<file path="src/rtl/apb_timer_pkg.sv">
// apb_timer_pkg: shared constants for the parametrised APB timer.
//   Register byte addresses, TCR/TSR bit positions and the set of
//   implemented status bits. Optional compare feature: TMR_COMPARE_EN.
package apb_timer_pkg;

  localparam logic [7:0] ADDR_TDR  = 8'h00;
  localparam logic [7:0] ADDR_TCR  = 8'h04;
  localparam logic [7:0] ADDR_TSR  = 8'h08;
  localparam logic [7:0] ADDR_TCNT = 8'h0C;
  localparam logic [7:0] ADDR_TIER = 8'h10;
  localparam logic [7:0] ADDR_TCMP = 8'h14;

  localparam int TCR_LOAD    = 7;
  localparam int TCR_RELOAD  = 6;
  localparam int TCR_DW      = 5;
  localparam int TCR_EN      = 4;
  localparam int TCR_CKS_MSB = 2;
  localparam int TCR_CKS_LSB = 0;

  // Bit 3 of TCR is reserved and never stored.
  localparam logic [7:0] TCR_MASK = 8'hF7;

  localparam int TSR_OVF = 0;
  localparam int TSR_UDF = 1;
  localparam int TSR_CMP = 2;

`ifdef TMR_COMPARE_EN
  localparam bit         CMP_EN   = 1'b1;
  localparam logic [2:0] TSR_MASK = 3'b111;
`else
  localparam bit         CMP_EN   = 1'b0;
  localparam logic [2:0] TSR_MASK = 3'b011;
`endif

endpackage

</file>
<file path="src/rtl/timer_prescaler.sv">
// timer_prescaler: free-running divider producing a one-cycle tick every
//   2^(cks+1) pclk cycles (cks 0..7 -> /2../256).
// Ports:
//   pclk, presetn : clock, async active-low reset
//   en            : run enable; divider held at 0 while low
//   cks           : divide select
//   clr           : synchronous restart (TCR write)
//   tick          : one-cycle pulse
module timer_prescaler (
  input  logic       pclk,
  input  logic       presetn,
  input  logic       en,
  input  logic [2:0] cks,
  input  logic       clr,
  output logic       tick
);

  logic [7:0] div_q, div_d, mask;

  // Low cks+1 bits all ones marks the last cycle of a period.
  assign mask  = 8'hFF >> (3'd7 - cks);
  assign tick  = en & ~clr & ((div_q & mask) == mask);
  assign div_d = (clr | ~en) ? 8'd0 : div_q + 8'd1;

  always_ff @(posedge pclk or negedge presetn) begin
    if (!presetn) div_q <= '0;
    else          div_q <= div_d;
  end

endmodule

</file>
<file path="src/rtl/apb_timer_param.sv">
// apb_timer_param: APB slave timer with configurable counter width,
//   8-step prescaler, load/auto-reload, up/down count, W1C status flags,
//   interrupt enables and a registered level irq.
// Optional compare register/flag compiled in with macro TMR_COMPARE_EN.
// Ports:
//   pclk, presetn              : clock, async active-low reset
//   psel, penable, pwrite      : APB control
//   paddr, pwdata              : APB address / write data
//   prdata, pready, pslverr    : APB response (zero wait states)
//   irq                        : level interrupt, |(TSR & TIER) registered
module apb_timer_param
  import apb_timer_pkg::*;
#(
  parameter int CNT_W   = 16,
  parameter int PDATA_W = 32,
  parameter int PADDR_W = 8
) (
  input  logic               pclk,
  input  logic               presetn,
  input  logic               psel,
  input  logic               penable,
  input  logic               pwrite,
  input  logic [PADDR_W-1:0] paddr,
  input  logic [PDATA_W-1:0] pwdata,
  output logic [PDATA_W-1:0] prdata,
  output logic               pready,
  output logic               pslverr,
  output logic               irq
);

  logic acc, wr, mapped;
  logic sel_tdr, sel_tcr, sel_tsr, sel_tcnt, sel_tier, sel_tcmp;

  logic [CNT_W-1:0] tdr_q, tdr_d, cnt_q, cnt_d;
  logic [7:0]       tcr_q, tcr_d;
  logic [2:0]       tsr_q, tsr_d, tier_q, tier_d, tsr_set, w1c;
  logic             irq_q, irq_d, tick;
  logic [PDATA_W-1:0] rdata;
  logic             unused_wdata;

`ifdef TMR_COMPARE_EN
  logic [CNT_W-1:0] tcmp_q, tcmp_d;
`endif

  assign unused_wdata = ^pwdata;

  assign acc      = psel & penable;
  assign sel_tdr  = (paddr == PADDR_W'(ADDR_TDR));
  assign sel_tcr  = (paddr == PADDR_W'(ADDR_TCR));
  assign sel_tsr  = (paddr == PADDR_W'(ADDR_TSR));
  assign sel_tcnt = (paddr == PADDR_W'(ADDR_TCNT));
  assign sel_tier = (paddr == PADDR_W'(ADDR_TIER));
  assign sel_tcmp = CMP_EN && (paddr == PADDR_W'(ADDR_TCMP));
  assign mapped   = sel_tdr | sel_tcr | sel_tsr | sel_tcnt | sel_tier | sel_tcmp;
  assign wr       = acc & pwrite & mapped;

  timer_prescaler u_presc (
    .pclk    (pclk),
    .presetn (presetn),
    .en      (tcr_q[TCR_EN]),
    .cks     (tcr_q[TCR_CKS_MSB:TCR_CKS_LSB]),
    .clr     (wr & sel_tcr),
    .tick    (tick)
  );

  always_comb begin
    tdr_d   = tdr_q;
    tcr_d   = tcr_q;
    tier_d  = tier_q;
    cnt_d   = cnt_q;
    tsr_set = '0;
    w1c     = '0;
    if (wr && sel_tdr)  tdr_d  = pwdata[CNT_W-1:0];
    if (wr && sel_tcr)  tcr_d  = pwdata[7:0] & TCR_MASK;
    if (wr && sel_tier) tier_d = pwdata[2:0] & TSR_MASK;
    if (wr && sel_tsr)  w1c    = pwdata[2:0];

    if (tcr_q[TCR_LOAD]) begin
      cnt_d = tdr_q;
    end else if (tick) begin
      if (tcr_q[TCR_DW]) begin
        if (cnt_q == '0) begin
          tsr_set[TSR_UDF] = 1'b1;
          cnt_d = tcr_q[TCR_RELOAD] ? tdr_q : '1;
        end else begin
          cnt_d = cnt_q - CNT_W'(1);
        end
      end else begin
        if (cnt_q == '1) begin
          tsr_set[TSR_OVF] = 1'b1;
          cnt_d = tcr_q[TCR_RELOAD] ? tdr_q : '0;
        end else begin
          cnt_d = cnt_q + CNT_W'(1);
        end
      end
`ifdef TMR_COMPARE_EN
      if (cnt_d == tcmp_q) tsr_set[TSR_CMP] = 1'b1;
`endif
    end

    // A flag being set wins over a same-cycle W1C.
    tsr_d = ((tsr_q & ~w1c) | tsr_set) & TSR_MASK;
    irq_d = |(tsr_q & tier_q);
  end

`ifdef TMR_COMPARE_EN
  always_comb begin
    tcmp_d = tcmp_q;
    if (wr && sel_tcmp) tcmp_d = pwdata[CNT_W-1:0];
  end

  always_ff @(posedge pclk or negedge presetn) begin
    if (!presetn) tcmp_q <= '0;
    else          tcmp_q <= tcmp_d;
  end
`endif

  always_ff @(posedge pclk or negedge presetn) begin
    if (!presetn) begin
      tdr_q  <= '0;
      tcr_q  <= '0;
      tsr_q  <= '0;
      tier_q <= '0;
      cnt_q  <= '0;
      irq_q  <= 1'b0;
    end else begin
      tdr_q  <= tdr_d;
      tcr_q  <= tcr_d;
      tsr_q  <= tsr_d;
      tier_q <= tier_d;
      cnt_q  <= cnt_d;
      irq_q  <= irq_d;
    end
  end

  always_comb begin
    rdata = '0;
    if (acc) begin
      if (sel_tdr)  rdata[CNT_W-1:0] = tdr_q;
      if (sel_tcr)  rdata[7:0]       = tcr_q;
      if (sel_tsr)  rdata[2:0]       = tsr_q;
      if (sel_tcnt) rdata[CNT_W-1:0] = cnt_q;
      if (sel_tier) rdata[2:0]       = tier_q;
`ifdef TMR_COMPARE_EN
      if (sel_tcmp) rdata[CNT_W-1:0] = tcmp_q;
`endif
    end
  end

  assign prdata  = rdata;
  assign pready  = acc;
  assign pslverr = acc & ~mapped;
  assign irq     = irq_q;

endmodule

</file>
<file path="config.mk">
export PLATFORM = ihp-sg13g2
export DESIGN_NAME = apb_timer_param
export DESIGN_NICKNAME = d
export VERILOG_FILES = /design/src/rtl/apb_timer_pkg.sv /design/src/rtl/timer_prescaler.sv /design/src/rtl/apb_timer_param.sv
export SDC_FILE = /design/constraint.sdc
export NUM_CORES = 1
export LEC_CHECK = 0
export BUFFER_PORTS_ARGS = -buffer_cell sg13g2_buf_4
export CORE_ASPECT_RATIO = 0.8
export CORE_MARGIN = 22
export CORE_UTILIZATION = 57
export CTS_BUF_LIST = sg13g2_buf_16
export DETAILED_ROUTE_END_ITERATION = 7
export HOLD_SLACK_MARGIN = 0.06
export PLACE_DENSITY = 0.83
export SLEW_MARGIN = 20
export SYNTH_ARGS = -nofsm -noshare
export SYNTH_HDL_FRONTEND = slang
export SYNTH_SLANG_ARGS = --single-unit
</file>
<file path="constraint.sdc">
create_clock -name pclk -period 2.3 [get_ports pclk]
set_input_delay 0.575 -clock pclk [delete_from_list [all_inputs] [get_ports pclk]]
set_output_delay 0.575 -clock pclk [all_outputs]
set_load 0.01 [all_outputs]
</file>
Word-level counts from Yosys, hierarchy flattened:

Cells that the tools add are included.

* shifts and indexed selects: 1
* reductions and logical operators: 8
* mux-type cells: 21
* equal/unequal tests: 6
* add/subtract/negate cells: 4
* bitwise gates (word level): 20

Operators with widths (number)
* two-way mux 16 bit: 10
* adder 16 x 1 -> 16 bit, second input constant: 1
* == test 16 bit, second input constant: 1
* == test 8 x 4 -> 1 bit, second input constant: 2
* zero test 16 bit: 1
* two-way mux 8 bit: 2
* subtractor 16 x 1 -> 16 bit, second input constant: 1
* adder 8 x 1 -> 8 bit, second input constant: 1
* AND 8 bit: 1
* == test 8 x 3 -> 1 bit, second input constant: 1
* == test 8 x 5 -> 1 bit, second input constant: 1
* == test 8 bit: 1
* zero test 8 bit: 1
* >> shifter 8 x 3 -> 8 bit, first input constant: 1
* AND 1 bit: 7
* two-way mux 2 bit: 3
* two-way mux 3 bit: 2
* OR 1 bit: 5
* AND 2 bit: 2
* logical AND 1 bit: 4
* two-way mux 1 bit: 4
* NOT 1 bit: 3
* OR reduction 3 bit: 1
* subtractor 3 bit, first input constant: 1
* 3 further kinds: 3

* word-level logic and storage cells: 67
* bits of input ports: 45
* register bits: 52
* output and inout port bits: 35

Logic depth before layout (Yosys ltp):

Gate-level depths: netlist of run 1.

* depth after elaboration: 13
* gate-level depth with buffers: 10

Cells and area by module:

A second synthesis of run 1 with hierarchy kept.

* cell total of the unflattened synthesis: 487
* area, all modules: 7091.6 µm²

By module, submodules not included
* apb_timer_param: times used 1, area an instance 6362.2 µm², cells an instance 446, sequential area each 2155.5 µm²
* timer_prescaler: times used 1, area an instance 729.4 µm², cells an instance 41, sequential area each 391.9 µm²

Worst setup path after synthesis of run 1:

OpenSTA, ideal clock, no wires.

* kind: input to output
* start point: input port paddr[1]
* end point: output port prdata[13]
* cell stages on the path: 7
* arrival time: 1443 ps
* required time: 1725 ps
* setup slack: 282 ps
* path through: nor4_1 > and3_1 > buf_2 > and2_1 > buf_1 > a22oi_1 > nor2_1

* cells in the longest elaborated chain, start to end: 4
* elaborated cells between the ends (all ways): 5
* those cells by class: eq/ne: 1; mux: 3; reduce/logical: 1

Ends and longest elaborated chain
* from (decl): RTL line apb_timer_param.sv:23 `input logic [PADDR_W-1:0] paddr,`
* zero test 8 bit: RTL line apb_timer_param.sv:48 `assign sel_tdr = (paddr == PADDR_W'(ADDR_TDR));`
* two-way mux 16 bit: RTL line apb_timer_param.sv:139 `if (sel_tdr) rdata[CNT_W-1:0] = tdr_q;`
* two-way mux 16 bit (*): RTL line apb_timer_param.sv:142 `if (sel_tcnt) rdata[CNT_W-1:0] = cnt_q;`
* two-way mux 16 bit (*): RTL line apb_timer_param.sv:138 `if (acc) begin`
* to (decl): RTL line apb_timer_param.sv:25 `output logic [PDATA_W-1:0] prdata,`

Mark *: on every way between the ends. The rest lies on a longest branch, timed or not.

Worst setup path in the final report of run 1:

* start point: input port paddr[1]
* end point: output port prdata[3]

* cells in the longest elaborated chain, start to end: 5
* elaborated cells between the ends (all ways): 7
* those cells by class: eq/ne: 2; mux: 4; reduce/logical: 1

Ends and longest elaborated chain
* zero test 8 bit: RTL line apb_timer_param.sv:48
* two-way mux 16 bit: RTL line apb_timer_param.sv:139
* two-way mux 8 bit: RTL line apb_timer_param.sv:140 `if (sel_tcr) rdata[7:0] = tcr_q;`
* two-way mux 16 bit (*): RTL line apb_timer_param.sv:142
* two-way mux 16 bit (*): RTL line apb_timer_param.sv:138

Marked as above.

==> reports/metrics.yaml, run 1 <==
ys_seq_area_share_pct: 38.9
clock_path_buffers: 2
layout.cells.non_filler: 518
postPlaceCellArea_um2: 7150
dr_wl_metal3_um: 6500
drv_fanout: 0
antenna_found_initial: 0
layout_commonest_cell: "o21ai_1"
drt-metal2-wl_um: 6980
status: "finished, final reports clean"
antenna-diode-count: 0
grt_pass1_vias: 3456
start_kind: "input pin"
cp_max_fo: 5
utilization_pct: 67.3
required_ns: 1.73
drive_above_1_share_pct: 12.9
cts_setup_buffers: 0
track_usage_pct: 8.61
clock_latency_ns: 0.17
p_switching_mw: 0.400
worst_setup_path_end_kind: "output pin"
slew_violations: 0
dp_cells: 505
antenna_left: 0
setup_viol: 0
drt-pass1-iter-count: 5
swShare_pct: 17.4
place_hpwl_um: 11400
final.period_utilization_pct: 95.2
fin_crit_ns: 2.19
clockRootBuffer: "buf_16"
die_x_um: 164
cts.htree.levels: 3
rsz0062_at_grt: "false"
hold_class: "flop to flop"
finalSetupTns_ns: 0
area_growth_syn_to_layout_pct: 16.0
initial_utilization_pct: 58.0
drc_errors: 0
vias: 3392
p_int_mw: 1.90
relSlewSlack_pct: 83.6
fmax_mhz: 457
dr.first_iter.drc_count: 224
syn_inst: 457
core-area_um2: 11300
seqPwrFrac_pct: 55.3
port_buffers: 47
highest_layer: "Metal5"
cp_data_arrival_time_ns: 1.61
grt_overflow: 0
p_leak_nw: 278
pwr-share-clk_pct: 36.8
clk_pin_slew_ns: 0.02
maxCapViolations: 0
boundaryPins: 80
worst-setup-path-type: "input pin to output pin"
hold_slack_ns: 0.312
cts_tree: "done"
fin_ws_ns: 0.111
yosysWarnings: 1
clock_skew_ns: 0.00295
hold_buffers: 0
fillers: 567
power_density_nw_per_um2: 303
grt_pass1_wl_um: 22500
die_h_um: 140
synth_seq_cells: 52
avgViaCountPerCell: 6.55
cts.sinks: 52
wire_per_inst_um: 27.5
place_ws_ns: 0.0124
worst_pin_slew_ns: 0.411
layout_common_cells: "o21ai_1, nor2_1, dfrbpq_1, buf_4, buf_1"
hold_viol: 0
grt_max_degree: 9
stdcell_area_um2: 7600
avgSynthCellArea_um2: 14.3
cts_resized: 0
routabilityCongestion: 0.523
ys_types: 34
finalNetCount: 561
taps: 0
cts-buffers-inserted: 9
die-area_um2: 22900
p_total_mw: 2.30
rows: 25
p_comb_share_pct: 8.0
wirelength_um: 14300
wl_metal4_um: 687
syn_area_um2: 6550
irDropWorstVdd_mv: 3.97
-- worst paths after layout --
| check | slack (ns) | end | startpoint | cells after the start |
|---|---|---|---|---|
| setup / recovery | 0.11 | prdata[3] | paddr[1] | 8 |
| hold / removal | 0.31 | tcr_q[1] | tcr_q[1] | 2 |
| setup reg to reg | 0.50 | cnt_q[13] | cnt_q[2] | 7 |
| hold reg to reg | 0.31 | tcr_q[1] | tcr_q[1] | 2 |
| max in group asynchronous | 1.19 | tdr_q[12] | presetn | 3 |
| min in group asynchronous | 0.61 | u_presc.div_q[2] | presetn | 1 |
-- kinds of logic after synthesis --
logic type | Yosys count | share of synthesized area (%)
simple gates | 164 | 22.1
compound gates | 117 | 18.0
buf+inv | 79 | 9.72
flops | 52 | 38.9
other cells | 1 | 0.111
mux | 27 | 7.48
xor+xnor | 17 | 3.77
-- cells in the mapped netlist --
master	instances	share of area (%)
a21o_1	7	1.4
a21oi_1	22	3.0
a221oi_1	9	2.0
a22oi_1	23	3.8
and2_1	10	1.4
and3_1	3	0.58
and4_1	1	0.22
buf_1	37	4.1
buf_2	11	1.5
buf_4	5	1.1
buf_8	3	1.1
dfrbpq_1	52	39
inv_1	23	1.9
mux2_1	27	7.5
nand2_1	26	2.9
nand2_2	1	0.17
nand2b_1	4	0.55
nand3_1	19	2.6
nand3b_1	4	0.78
nand4_1	13	2.2
nor2_1	52	5.8
nor2_2	1	0.17
nor2b_1	5	0.69
nor3_1	11	1.5
nor3_2	1	0.25
nor4_1	3	0.50
nor4_2	1	0.33
o21ai_1	56	7.8
or2_1	6	0.83
or3_1	1	0.19
or4_1	2	0.44
tielo	1	0.11
xnor2_1	11	2.4
xor2_1	6	1.3
-- routing by layer --
layer | track usage [%] | vias to the layer above
Metal5 | 0.172 | -
Metal4 | 0.239 | 7
Metal3 | 14.3 | 121
Metal2 | 20.4 | 1544
Metal1 | - | 1720
-- state kept, by name (all words and copies together), names as in the netlist --
register / count
irq: 1
u_presc.div_q: 8
tsr_q: 2
cnt_q: 16
tdr_q: 16
tcr_q: 7
tier_q: 2
-- critical path: stages --
cell and delay, ns:
buf_4 0.06, nor4_2 0.17, and3_1 0.21, and2_2 0.17, buf_1 0.14, a22oi_1 0.10, nor2_1 0.08, buf_4 0.12
-- power by group through the flow --
stage	sequential (mW)	clock (mW)	combinational, mW
3_5_place_dp	1.28	0	0.176
3_3_place_gp	1.28	0	0.169
2_1_floorplan	1.26	0	0.134
5_1_grt	1.27	0.879	0.197
6_report	1.27	0.845	0.184
4_1_cts	1.27	0.858	0.177
-- cell type report --
cell class | instances | area (µm²) | area share [%]
timing repair buffer | 89 | 1010 | 13.3
clock buffer | 9 | 408 | 5.37
multi-input combinational | 325 | 3370 | 44.4
clock inverter | 4 | 21.8 | 0.287
inverter | 23 | 125 | 1.65
tie | 16 | 116 | 1.53
sequential | 52 | 2550 | 33.5
Note: power is estimated with default switching activity, not from simulation.
==> run 2: changes to the inputs <==
Settings changed: GPL_ROUTABILITY_DRIVEN set to 0, RECOVER_POWER set to 25.
==> run 2 against run 1 <==
  * Clock-buffer cell count stayed put
  * Worst hold slack is essentially flat
  * Clock skew barely moved
  * Final cell count did not move
  * Total power decreased by 0.11%
  * Clock power about the same
  * Non-clock buffer count stayed put
  * Sequential cell count did not move
  * Combinational power about the same
  * Maximum frequency increased by 0.17%
  * Design area shrank 0.12%
==> reports/metrics.yaml, run 2 (synthesis gave the netlist of run 1 again) <==
cts.sinks: 52  # unchanged
clock_skew_ns: 0.00276  # -0.000185 ns
drv_fanout: 0  # unchanged
wire_per_inst_um: 27.6  # +0.15%
slowest_stage: "and3_1"
fin_crit_ns: 2.19  # -0.00364 ns
vias: 3453  # +1.8%
wirelength_um: 14300  # +0.15%
avgViaCountPerCell: 6.67  # +1.8%
hold_buffers: 0  # unchanged
initial_utilization_pct: 58.0  # unchanged
cp_data_arrival_time_ns: 1.61  # about the same
required_ns: 1.73  # about the same
p_total_mw: 2.30  # -0.11%
wl_metal4_um: 684  # -0.44%
worst_setup_path_end_kind: "output pin"
fmax_mhz: 458  # +0.17%
worst_pin_slew_ns: 0.420  # +0.00915 ns
irDropWorstVdd_mv: 3.99  # +0.39%
maxCapViolations: 0  # unchanged
area_growth_syn_to_layout_pct: 15.9
setup_viol: 0  # unchanged
antenna_found_initial: 0  # unchanged
hold_class: "flop to flop"
boundaryPins: 80  # unchanged
track_usage_pct: 8.61  # unchanged
core-area_um2: 11300  # unchanged
largestRegisters: "cnt_q x16, tdr_q x16, u_presc.div_q x8"
grt_pass1_vias: 3456  # unchanged
power_density_nw_per_um2: 303  # about the same
place_hpwl_um: 11400  # unchanged
clk_pin_slew_ns: 0.02  # about the same
cts_tree: "done"
dp_cells: 505  # unchanged
taps: 0  # unchanged
clock_path_buffers: 2  # unchanged
dr.first_iter.drc_count: 214  # -4.5%
clockRootBuffer: "buf_16"
cts.htree.levels: 3  # unchanged
cts_setup_buffers: 0  # unchanged
clock_latency_ns: 0.17  # about the same
grt_pass1_wl_um: 22500  # unchanged
drt-pass1-iter-count: 4  # -1
crit_top_cell: "buf_4"
worst-setup-path-type: "input pin to output pin"
hold_viol: 0  # unchanged
antenna_left: 0  # unchanged
rsz0062_at_grt: "false"
grt_overflow: 0  # unchanged
layout_common_cells: "o21ai_1, nor2_1, dfrbpq_1, buf_4, buf_1"
path_cells: "buf_4, nor4_2, and3_1, and2_2, buf_1, a22oi_1, nor2_1, buf_4"
port_buffers: 47  # unchanged
cts_resized: 0  # unchanged
cp_max_fo: 5  # unchanged
postPlaceCellArea_um2: 7150  # unchanged
fin_ws_ns: 0.114  # +0.00364 ns
antenna-diode-count: 0  # unchanged
stdcell_area_um2: 7590  # -0.12%
rows: 25  # unchanged
relSlewSlack_pct: 83.2  # -0.36 points
status: "finished, final reports clean"
grt_max_degree: 9  # unchanged
die_h_um: 140  # unchanged
drive_above_1_share_pct: 12.4  # -0.58 points
p_leak_nw: 278  # about the same
hold_slack_ns: 0.312  # -0.0000190 ns
start_kind: "input pin"
dr_wl_metal3_um: 6460  # -0.57%
cts-buffers-inserted: 9  # unchanged
die_x_um: 164  # unchanged
slew_violations: 0  # unchanged
finalSetupTns_ns: 0  # unchanged
drc_errors: 0  # unchanged
place_ws_ns: 0.0124  # unchanged
layout.cells.non_filler: 518  # unchanged
drt-metal2-wl_um: 7020  # +0.50%
layout_commonest_cell: "o21ai_1"
die-area_um2: 22900  # unchanged
cpPeakStageDelay_ns: 0.21  # about the same
finalNetCount: 561  # unchanged
utilization_pct: 67.2  # -0.080 points
final.period_utilization_pct: 95.0  # -0.16 points
run 2: changes by cell type in the layout (fill, tap and decap cells not counted), sizes merged:
cell / before / now
dlygate4sd2: 0 / 1
buf: 98 / 97
run 2: critical path, delay by kind of cell:
kind / cells / cell delay (ns)
and+or+nand+nor: 4 / 0.62
buffers and inverters: 3 / 0.32
AOI/OAI and AO/OA: 1 / 0.10
run 2: layer usage:
layer   global-route usage [%]  up-vias  share of wire (%)
Metal3                    14.3      144                 45
Metal2                    20.4     1580                 49
Metal4                   0.239        9                4.8
Metal1                       -     1720                  -
Metal5                   0.172        -               0.87
run 2: worst paths after layout:
kind / start / end / slack [ns] / depth (start not counted)
max: paddr[1] / prdata[3] / 0.11 / 8
min: tcr_q[4] / tcr_q[4] / 0.31 / 2
max reg2reg: cnt_q[2] / cnt_q[13] / 0.49 / 7
min reg2reg: tcr_q[4] / tcr_q[4] / 0.31 / 2
max in group asynchronous: presetn / tcr_q[1] / 1.04 / 3
min in group asynchronous: presetn / u_presc.div_q[2] / 0.68 / 1
run 2: layout make-up:
type	count	area [µm²]
clock buffers	9	408
clock inverters	4	21.8
inverters	23	125
repair buffers	89	1000
fillers	569	3710
multi-input cells	325	3370
flip-flops and latches	52	2550
tie cells	16	116
run 2: where the power goes:
group	internal [mW]	switching, mW
registers	1.25	0.0235
clock network	0.574	0.270
logic	0.0780	0.105
total	1.90	0.398
